--- src/rtl/led_pkg.sv ---
// ---------------------------------------------------------------------------
// led_pkg
// Shared definitions for the LED PWM display block.
//   LED_W     : number of board LEDs driven by the block
//   state_t   : handshake / hold state machine states
//   LED_DARK  : level that turns every LED off
//   to_drive(): maps a lit pattern (1 = lit) onto the board drive polarity
// Configuration macro: LED_ACTIVE_LOW_EN
//   defined   -> LEDs are lit by driving 0, dark level is all ones
//   undefined -> LEDs are lit by driving 1, dark level is all zeros
// ---------------------------------------------------------------------------
package led_pkg;

  localparam int LED_W = 6;

  typedef enum logic {
    IDLE = 1'b0,
    HOLD = 1'b1
  } state_t;

`ifdef LED_ACTIVE_LOW_EN
  localparam logic [LED_W-1:0] LED_DARK = {LED_W{1'b1}};
`else
  localparam logic [LED_W-1:0] LED_DARK = {LED_W{1'b0}};
`endif

  // XOR with the dark level flips the pattern only for active-low boards.
  function automatic logic [LED_W-1:0] to_drive(input logic [LED_W-1:0] lit);
    return lit ^ LED_DARK;
  endfunction

endpackage

--- src/rtl/led_pwm_display_pwm_gen.sv ---
// ---------------------------------------------------------------------------
// pwm_gen
// Free-running PWM counter with a single brightness enable output.
//   clk_4_5 : clock, rising edge
//   reset   : asynchronous active-high reset, counter returns to 0
//   pwm_en  : high while the counter is below DUTY
// Parameters:
//   PWM_BITS : counter width, period is 2^PWM_BITS cycles
//   DUTY     : lit cycles per period (0 .. 2^PWM_BITS)
// ---------------------------------------------------------------------------
module pwm_gen #(
  parameter int                PWM_BITS = 4,
  parameter logic [PWM_BITS:0] DUTY     = 4
) (
  input  logic clk_4_5,
  input  logic reset,
  output logic pwm_en
);

  logic [PWM_BITS-1:0] pwm_cnt;

  // The counter is never restarted by traffic, so brightness stays
  // steady regardless of how often the pattern changes.
  always_ff @(posedge clk_4_5 or posedge reset) begin
    if (reset) begin
      pwm_cnt <= '0;
    end else begin
      pwm_cnt <= pwm_cnt + PWM_BITS'(1);
    end
  end

  // Compare one bit wider than the counter so DUTY = 2^PWM_BITS is
  // always true and DUTY = 0 is always false.
  assign pwm_en = ({1'b0, pwm_cnt} < DUTY);

endmodule

--- src/rtl/led_pwm_display.sv ---
// ---------------------------------------------------------------------------
// led_pwm_display
// Accepts a 6-bit LED pattern over a valid/ready handshake, then refuses
// further updates for HOLD_CYCLES cycles, and shows the stored pattern on
// the board LEDs dimmed by a free-running PWM.
// Ports:
//   clk_4_5    : clock, rising edge
//   reset      : asynchronous active-high reset
//   data_in    : LED pattern from the upstream stage
//   data_valid : data_in is valid this cycle
//   data_ready : block accepts data_in this cycle (registered)
//   leds       : PWM-modulated pattern to the board LEDs (registered)
// Parameters: PWM_BITS, DUTY (passed to pwm_gen), HOLD_CYCLES (1..65535)
// Configuration macro: LED_ACTIVE_LOW_EN (selects LED drive polarity)
// ---------------------------------------------------------------------------
module led_pwm_display
  import led_pkg::*;
#(
  parameter int                PWM_BITS    = 4,
  parameter logic [PWM_BITS:0] DUTY        = 4,
  parameter int                HOLD_CYCLES = 16
) (
  input  logic             clk_4_5,
  input  logic             reset,
  input  logic [LED_W-1:0] data_in,
  input  logic             data_valid,
  output logic             data_ready,
  output logic [LED_W-1:0] leds
);

  localparam logic [15:0] HOLD_LOAD = 16'(HOLD_CYCLES);

  state_t           state;
  state_t           state_next;
  logic [15:0]      hold_cnt;
  logic [15:0]      hold_cnt_next;
  logic [LED_W-1:0] pattern;
  logic             pwm_en;
  logic             transfer;

  pwm_gen #(
    .PWM_BITS (PWM_BITS),
    .DUTY     (DUTY)
  ) u_pwm_gen (
    .clk_4_5 (clk_4_5),
    .reset   (reset),
    .pwm_en  (pwm_en)
  );

  assign transfer = data_valid & data_ready;

  // State and hold counter registers.
  always_ff @(posedge clk_4_5 or posedge reset) begin
    if (reset) begin
      state    <= IDLE;
      hold_cnt <= '0;
    end else begin
      state    <= state_next;
      hold_cnt <= hold_cnt_next;
    end
  end

  // Leave HOLD on the edge where the counter hits 0; together with the
  // registered ready decode this keeps ready low for exactly HOLD_CYCLES.
  always_comb begin
    state_next    = state;
    hold_cnt_next = hold_cnt;
    case (state)
      IDLE: begin
        if (transfer) begin
          state_next    = HOLD;
          hold_cnt_next = HOLD_LOAD;
        end
      end
      HOLD: begin
        hold_cnt_next = hold_cnt - 16'd1;
        if (hold_cnt <= 16'd1) begin
          state_next    = IDLE;
          hold_cnt_next = '0;
        end
      end
      default: begin
        state_next    = IDLE;
        hold_cnt_next = '0;
      end
    endcase
  end

  // Ready is decoded from the next state so it is a clean flop output;
  // reset holds it low so nothing is accepted before the first edge.
  always_ff @(posedge clk_4_5 or posedge reset) begin
    if (reset) begin
      data_ready <= 1'b0;
    end else begin
      data_ready <= (state_next == IDLE);
    end
  end

  // Pattern only changes as a whole word on an accepted transfer.
  always_ff @(posedge clk_4_5 or posedge reset) begin
    if (reset) begin
      pattern <= '0;
    end else if (transfer) begin
      pattern <= data_in;
    end
  end

  // Output register: gated pattern mapped to board polarity. A cleared
  // pattern naturally yields the dark level until the first transfer.
  always_ff @(posedge clk_4_5 or posedge reset) begin
    if (reset) begin
      leds <= LED_DARK;
    end else begin
      leds <= to_drive(pattern & {LED_W{pwm_en}});
    end
  end

endmodule

--- config.mk ---
export PLATFORM = ihp-sg13g2
export DESIGN_NAME = led_pwm_display
export DESIGN_NICKNAME = d
export VERILOG_FILES = /design/src/rtl/led_pkg.sv /design/src/rtl/led_pwm_display_pwm_gen.sv /design/src/rtl/led_pwm_display.sv
export SDC_FILE = /design/constraint.sdc
export NUM_CORES = 1
export LEC_CHECK = 0
export ABC_AREA = 1
export BUFFER_PORTS_ARGS = -buffer_cell sg13g2_buf_2
export CORE_ASPECT_RATIO = 1.75
export CORE_MARGIN = 30
export CORE_UTILIZATION = 35
export CTS_CLUSTER_DIAMETER = 40
export DETAILED_ROUTE_END_ITERATION = 8
export PLACE_DENSITY = 0.53
export SLEW_MARGIN = 5
export SYNTH_ARGS = -nofsm -noshare
export SYNTH_HDL_FRONTEND = slang
export SYNTH_SLANG_ARGS = --single-unit
--- constraint.sdc ---
create_clock -name clk_4_5 -period 2.7 [get_ports clk_4_5]
set_input_delay 0.405 -clock clk_4_5 [delete_from_list [all_inputs] [get_ports clk_4_5]]
set_output_delay 0.405 -clock clk_4_5 [all_outputs]
set_load 0.01 [all_outputs]
==> flow_results.xml, run 1 <==
<?xml version="1.0" encoding="UTF-8"?>
<metrics>
  <group name="outcome">
    <metric name="status" unit="">finished, final reports clean</metric>
  </group>
  <group name="finish">
    <metric name="antennaDiodeCount" unit="">0</metric>
    <metric name="syn2layout_area_growth" unit="%">11.4</metric>
    <metric name="multi_input_comb_area" unit="um^2">1010</metric>
    <metric name="nFillCells" unit="">514</metric>
    <metric name="final-seq-area" unit="um^2">1670</metric>
    <metric name="mostFrequentLayoutCells" unit="">47 x nand2_1, 34 x dfrbpq_1, 31 x inv_1, 25 x nor2_1, 15 x buf_2</metric>
    <metric name="final_net_count" unit="">222</metric>
    <metric name="layout.cells.most_common" unit="">nand2_1</metric>
    <metric name="finish.instance_area" unit="um^2">3190</metric>
    <metric name="layout-drive-gt1-share" unit="">0.157</metric>
    <metric name="post-route-util" unit="">0.402</metric>
  </group>
  <group name="sta">
    <metric name="fmax" unit="GHz">0.803</metric>
    <metric name="finalCritPeriodShare" unit="">0.461</metric>
    <metric name="fanout_violations" unit="">0</metric>
    <metric name="setup-violations-final" unit="">0</metric>
    <metric name="report.final.slew_viol_count" unit="">0</metric>
    <metric name="final_hold_viol_count" unit="">0</metric>
    <metric name="worst_pin_slew" unit="ps">278</metric>
    <metric name="max_slew_margin" unit="">0.889</metric>
    <metric name="final_period_minus_worst_setup_slack" unit="ps">1240</metric>
    <metric name="timing.setup.tns" unit="ps">0</metric>
    <metric name="finalClockSkew" unit="ps">3.74</metric>
    <metric name="unrepaired_setup_endpoints_after_global_routing" unit="">false</metric>
    <metric name="post-route-worst-setup-slack" unit="ps">1460</metric>
  </group>
  <group name="floorplanning">
    <metric name="core-area" unit="um^2">7930</metric>
    <metric name="floorplan.die.height" unit="um">180</metric>
    <metric name="floorplan.initialDensity" unit="">0.361</metric>
    <metric name="rows" unit="">31</metric>
    <metric name="die_area" unit="um^2">23100</metric>
    <metric name="io_pins" unit="">16</metric>
    <metric name="tap-cell-count" unit="">0</metric>
    <metric name="die_x" unit="um">128</metric>
  </group>
  <group name="logic_synthesis">
    <metric name="ys_seq_area_frac" unit="">0.582</metric>
    <metric name="ys_ff_latch" unit="">34</metric>
    <metric name="netlist_area" unit="um^2">2860</metric>
    <metric name="synthesis.yosys.warnings" unit="">1</metric>
    <metric name="yosys.area.top_type" unit="">dfrbpq_1</metric>
    <metric name="syn_avg_cell_area" unit="um^2">15.9</metric>
    <metric name="synth_nets" unit="">189</metric>
    <metric name="syn-instance-count" unit="">180</metric>
    <metric name="synth_largest_type_area_fraction" unit="">0.582</metric>
    <metric name="yosys-top-cells-area" unit="">dfrbpq_1 58%, nand2_1 12%, nor2_1 6.3%, inv_1 4.8%, xnor2_1 3.5%</metric>
    <metric name="synth_cell_type_count" unit="">21</metric>
  </group>
  <group name="routing">
    <metric name="wl_per_cell" unit="um">21.2</metric>
    <metric name="routedLengthmetal2" unit="mm">2.93</metric>
    <metric name="drt_first_iter_violations" unit="">55</metric>
    <metric name="detail_route.first_pass.iterations" unit="">4</metric>
    <metric name="drc_errors" unit="">0</metric>
    <metric name="ant_nets" unit="">0</metric>
    <metric name="route.vias.total" unit="">1126</metric>
    <metric name="post_drt_via_cell_ratio" unit="">5.19</metric>
    <metric name="dr_wl_metal3" unit="mm">1.56</metric>
    <metric name="finalWirelength" unit="mm">4.61</metric>
    <metric name="dr_wl_metal4" unit="um">123</metric>
  </group>
  <group name="setup_path">
    <metric name="cp-start-kind" unit="">flip-flop</metric>
    <metric name="worst_r2r_end" unit="">hold_cnt[3]</metric>
    <metric name="worst_ep_required_time" unit="ps">2810</metric>
    <metric name="critPathCaptureType" unit="">flip-flop</metric>
    <metric name="path_class" unit="">flip-flop to flip-flop</metric>
    <metric name="setup.reg_to_reg.worst_slack" unit="ps">1460</metric>
    <metric name="worst-r2r-cell-count" unit="">9</metric>
    <metric name="crit_arrival" unit="ps">1350</metric>
    <metric name="crit-reg2reg-launch" unit="">hold_cnt[9]</metric>
    <metric name="critPathMaxFanout" unit="">8</metric>
  </group>
  <group name="grt">
    <metric name="antenna_violations_before_repair" unit="">0</metric>
    <metric name="grt_start_max_net_pins" unit="">9</metric>
    <metric name="wire_length_of_the_first_global_routing_pass" unit="mm">7.12</metric>
    <metric name="grt_util_metal4" unit="">0.00204</metric>
    <metric name="globalRouteTotalUtil" unit="">0.0302</metric>
    <metric name="grt-busiest-layer" unit="">Metal2</metric>
    <metric name="grt.overflow.total" unit="">0</metric>
    <metric name="grt_pass1_vias" unit="">1103</metric>
    <metric name="gr_metal2_demand_resource" unit="">0.0896</metric>
    <metric name="metal3_usage" unit="">0.0357</metric>
  </group>
  <group name="placed_design">
    <metric name="portBuffers" unit="">15</metric>
    <metric name="gp_congestion" unit="">0.479</metric>
    <metric name="dp_worst_setup_slack" unit="ps">1410</metric>
    <metric name="placement.cell_area" unit="um^2">3030</metric>
    <metric name="dp_hpwl" unit="mm">3.61</metric>
  </group>
  <group name="clocking">
    <metric name="clk_pin_slew" unit="ps">40</metric>
    <metric name="cts-hold-fix-buffers" unit="">0</metric>
    <metric name="insertion_delay" unit="ps">220</metric>
    <metric name="h-tree-depth" unit="">3</metric>
    <metric name="tritoncts_num_sinks" unit="">34</metric>
    <metric name="post-cts-setup-buffers" unit="">0</metric>
    <metric name="cts_tree" unit="">done</metric>
    <metric name="tritoncts.num_buffers" unit="">9</metric>
    <metric name="number_of_gates_given_a_new_drive_strength_after_cts" unit="">0</metric>
    <metric name="ctsLongestPathBuffers" unit="">2</metric>
    <metric name="clockRootBuffer" unit="">buf_4</metric>
  </group>
  <group name="power">
    <metric name="power_density" unit="nW/um^2">526</metric>
    <metric name="peakVddDrop" unit="V">0.00251</metric>
    <metric name="totalPowerFinal" unit="mW">1.68</metric>
    <metric name="static-leakage-power" unit="nW">307</metric>
  </group>
  <group name="worst_hold_path">
    <metric name="holdCritPathClass" unit="">flip-flop to flip-flop</metric>
    <metric name="min_delay_worst_endpoint" unit="">leds[1]</metric>
    <metric name="worstHoldStart" unit="">pattern[1]</metric>
    <metric name="hold-path-cell-count" unit="">2</metric>
  </group>
  <group name="flow_run">
    <metric name="drv.max_cap_violation_count" unit="">0</metric>
  </group>
</metrics>
-- cell families after synthesis --
logic type / after synthesis / share of synthesized area
AND/OR/NAND/NOR: 93 / 0.258
flip-flops: 34 / 0.582
buffers and inverters: 29 / 0.0659
AO/OA/AOI/OAI: 15 / 0.0475
XOR/XNOR: 8 / 0.0406
multiplexers: 1 / 0.00634
-- synth_stat cells (all sizes together) --
library cell,count
a21oi,9
buf,3
dfrbpq,34
inv,26
mux2,1
nand2,48
nand2b,1
nand3,4
nand4,4
nor2,32
nor2b,3
nor3,1
o21ai,6
xnor2,7
xor2,1
-- worst max path at each step --
stage                        endpoint  depth (start not counted)   startpoint  slack, ps
after floorplan            data_ready                          1        reset       1500
after global placement    hold_cnt[8]                          7   data_valid       1400
after detailed placement  hold_cnt[8]                          7   data_valid       1410
after CTS                 hold_cnt[5]                          9  hold_cnt[9]       1440
after global routing      hold_cnt[8]                          9  hold_cnt[9]       1290
final                     hold_cnt[3]                          9  hold_cnt[9]       1460
-- registers in the layout (all words and copies together) (netlist names) --
register	flops
hold_cnt	16
leds	6
pattern	6
u_pwm_gen.pwm_cnt	4
data_ready	1
state	1
-- layout make-up --
class                      count  area share
sequential                    34       0.522
timing repair buffer          25      0.0654
clock buffer                   9      0.0410
inverter                      26      0.0449
clock inverter                 6      0.0102
multi-input combinational    117       0.316
-- report_power, final --
part           internal, mW  switching, mW
combinational         0.172          0.257
clock                 0.129          0.123
sequential            0.933         0.0644
-- metal layers --
metal / vias up / part of all wire
Metal2: 469 / 0.64
Metal1: 649 / -
Metal3: 8 / 0.34
Metal5: - / 0
Metal4: 0 / 0.027
-- stage by stage --
step | instances | hold WS [ps]
6_report | 217 | 274
3_3_place_gp | 202 | 258
3_5_place_dp | 202 | 262
2_1_floorplan | 180 | 248
4_1_cts | 217 | 276
5_1_grt | 217 | 287
-- critical path, stage by stage (launching register included) --
cell	delay (ps)
dfrbpq_1	210
nor2_2	90
inv_1	40
nor2_1	150
nand3_1	160
nor2b_2	90
nor2_2	70
buf_1	160
nor2_2	110
nor2_1	50
Note: power is estimated with default switching activity, not from simulation.
==> inputs of run 2 (changes only) <==
clock period = 1.3 ns   (was 2.7 ns; I/O delays follow)
==> flow_results.xml, run 2 (synthesis results as in run 1) <==
<?xml version="1.0" encoding="UTF-8"?>
<metrics>
  <group name="outcome">
    <metric name="status" unit="">finished, final reports clean</metric>
  </group>
  <group name="floorplanning">
    <metric name="die_area" unit="um^2">23100</metric>
    <metric name="rows" unit="">31</metric>
    <metric name="floorplan.die.height" unit="um">180</metric>
    <metric name="die_x" unit="um">128</metric>
    <metric name="floorplan.initialDensity" unit="">0.361</metric>
    <metric name="tap-cell-count" unit="">0</metric>
    <metric name="io_pins" unit="">16</metric>
    <metric name="core-area" unit="um^2">7930</metric>
  </group>
  <group name="sta">
    <metric name="fanout_violations" unit="">0</metric>
    <metric name="report.final.slew_viol_count" unit="">0</metric>
    <metric name="timing.setup.tns" unit="ps">0</metric>
    <metric name="fmax" unit="GHz">0.893</metric>
    <metric name="finalCritPeriodShare" unit="">0.861</metric>
    <metric name="unrepaired_setup_endpoints_after_global_routing" unit="">false</metric>
    <metric name="max_slew_margin" unit="">0.907</metric>
    <metric name="setup-violations-final" unit="">0</metric>
    <metric name="final_period_minus_worst_setup_slack" unit="ps">1120</metric>
    <metric name="final_hold_viol_count" unit="">0</metric>
    <metric name="post-route-worst-setup-slack" unit="ps">180</metric>
    <metric name="worst_pin_slew" unit="ps">234</metric>
    <metric name="finalClockSkew" unit="ps">4.97</metric>
  </group>
  <group name="clocking">
    <metric name="ctsLongestPathBuffers" unit="">2</metric>
    <metric name="post-cts-setup-buffers" unit="">0</metric>
    <metric name="number_of_gates_given_a_new_drive_strength_after_cts" unit="">0</metric>
    <metric name="h-tree-depth" unit="">3</metric>
    <metric name="tritoncts.num_buffers" unit="">9</metric>
    <metric name="cts-hold-fix-buffers" unit="">0</metric>
    <metric name="clockRootBuffer" unit="">buf_4</metric>
    <metric name="tritoncts_num_sinks" unit="">34</metric>
    <metric name="insertion_delay" unit="ps">220</metric>
    <metric name="cts_tree" unit="">done</metric>
    <metric name="clk_pin_slew" unit="ps">40</metric>
  </group>
  <group name="grt">
    <metric name="antenna_violations_before_repair" unit="">0</metric>
    <metric name="wire_length_of_the_first_global_routing_pass" unit="mm">7.62</metric>
    <metric name="grt_start_max_net_pins" unit="">9</metric>
    <metric name="grt_pass1_vias" unit="">1196</metric>
    <metric name="grt.overflow.total" unit="">0</metric>
    <metric name="globalRouteTotalUtil" unit="">0.0317</metric>
  </group>
  <group name="setup_path">
    <metric name="worst_r2r_end" unit="">hold_cnt[5]</metric>
    <metric name="slowest_delay" unit="ps">210</metric>
    <metric name="cp-start-kind" unit="">flip-flop</metric>
    <metric name="timing.critical_path.max_delay_family" unit="">simple AND/OR/NAND/NOR gates</metric>
    <metric name="path_class" unit="">flip-flop to flip-flop</metric>
    <metric name="setup.reg_to_reg.worst_slack" unit="ps">180</metric>
    <metric name="path_common_cell" unit="">nor2_2</metric>
    <metric name="crit-reg2reg-launch" unit="">hold_cnt[9]</metric>
    <metric name="crit_arrival" unit="ps">1230</metric>
    <metric name="critPathCaptureType" unit="">flip-flop</metric>
    <metric name="crit_path_cells" unit="">nor2_2 -&gt; inv_1 -&gt; nor2_1 -&gt; nand3_1 -&gt; nor2b_2 -&gt; nor2_2 -&gt; buf_4 -&gt; nor2_2 -&gt; nor2_1</metric>
    <metric name="critPathSlowestCell" unit="">dfrbpq_1</metric>
    <metric name="buffers_inverters_on_critical_path" unit="">2</metric>
    <metric name="critPathMaxFanout" unit="">7</metric>
    <metric name="worst_ep_required_time" unit="ps">1410</metric>
    <metric name="worst-r2r-cell-count" unit="">9</metric>
  </group>
  <group name="finish">
    <metric name="finish.instance_area" unit="um^2">3210</metric>
    <metric name="reg_top3" unit="">hold_cnt (16), leds (6), pattern (6)</metric>
    <metric name="layout-drive-gt1-share" unit="">0.160</metric>
    <metric name="layout.cells.most_common" unit="">nand2_1</metric>
    <metric name="mostFrequentLayoutCells" unit="">47 x nand2_1, 34 x dfrbpq_1, 31 x inv_1, 25 x nor2_1, 15 x buf_2</metric>
    <metric name="instances_no_fill" unit="">219</metric>
    <metric name="syn2layout_area_growth" unit="%">12.2</metric>
    <metric name="antennaDiodeCount" unit="">0</metric>
    <metric name="largest_register_ff_count" unit="">16</metric>
    <metric name="max_flop_register" unit="">hold_cnt</metric>
    <metric name="final_net_count" unit="">224</metric>
  </group>
  <group name="worst_hold_path">
    <metric name="worstHoldStart" unit="">data_in[4]</metric>
    <metric name="holdCritPathClass" unit="">input pin to flip-flop</metric>
    <metric name="min_delay_worst_endpoint" unit="">pattern[4]</metric>
    <metric name="hold-path-cell-count" unit="">3</metric>
  </group>
  <group name="routing">
    <metric name="wl_per_cell" unit="um">21.6</metric>
    <metric name="ant_nets" unit="">0</metric>
    <metric name="drc_errors" unit="">0</metric>
    <metric name="drt_first_iter_violations" unit="">64</metric>
    <metric name="finalWirelength" unit="mm">4.74</metric>
    <metric name="route.vias.total" unit="">1166</metric>
    <metric name="post_drt_via_cell_ratio" unit="">5.32</metric>
    <metric name="detail_route.first_pass.iterations" unit="">4</metric>
  </group>
  <group name="power">
    <metric name="power_density" unit="nW/um^2">1100</metric>
    <metric name="peakVddDrop" unit="V">0.00854</metric>
    <metric name="totalPowerFinal" unit="mW">3.52</metric>
    <metric name="static-leakage-power" unit="nW">303</metric>
  </group>
  <group name="flow_run">
    <metric name="drv.max_cap_violation_count" unit="">0</metric>
  </group>
  <group name="placed_design">
    <metric name="portBuffers" unit="">15</metric>
    <metric name="gp_congestion" unit="">0.480</metric>
    <metric name="dp_hpwl" unit="mm">3.78</metric>
    <metric name="dp_worst_setup_slack" unit="ps">179</metric>
    <metric name="placement.cell_area" unit="um^2">3050</metric>
    <metric name="place.detailed.instances" unit="">204</metric>
  </group>
</metrics>
run 2: changes by cell type in the layout (fill, tap and decap cells not counted), sizes merged:
cell,previous run,this run
buf,34,36
run 2: power by group:
group / total (mW) / switching, mW / internal, mW
clock: 0.521 / 0.253 / 0.267
sequential: 2.08 / 0.142 / 1.94
combinational: 0.916 / 0.540 / 0.376
run 2: layer usage:
| layer | vias up | wire length [um] | track usage |
|---|---|---|---|
| Metal4 | 0 | 55 | 0 |
| Metal3 | 13 | 1650 | 0.0390 |
| Metal2 | 497 | 3030 | 0.0945 |
| Metal1 | 656 | - | - |
| Metal5 | - | 0 | 0 |
run 2: area by class of cell:
class	count	area [um^2]
clock buffer	9	131
sequential	34	1670
clock inverter	6	32.7
fill	523	4720
inverter	26	143
timing repair buffer	27	230
multi-input combinational	117	1010
run 2: how the worst max path moves through the flow:
stage	startpoint	to	slack, ps	cells past startpoint
3_5_place_dp	hold_cnt[9]	hold_cnt[8]	180	9
4_1_cts	hold_cnt[9]	hold_cnt[8]	170	9
3_3_place_gp	hold_cnt[9]	hold_cnt[5]	210	9
2_1_floorplan	reset	data_ready	310	1
6_report	hold_cnt[9]	hold_cnt[5]	180	9
5_1_grt	hold_cnt[9]	hold_cnt[3]	40	9
run 2: through the flow:
stage                      util  hold WS [ps]
final                     0.405           151
after global routing      0.405           136
after CTS                 0.405           139
after detailed placement  0.384           264
after global placement    0.384           259
after floorplan               -           248
run 2: worst register-to-register path, stage delays in order (launching register included):
cell and delay (ps):
dfrbpq_1 210, nor2_2 80, inv_1 40, nor2_1 130, nand3_1 150, nor2b_2 90
nor2_2 80, buf_4 110, nor2_2 80, nor2_1 50
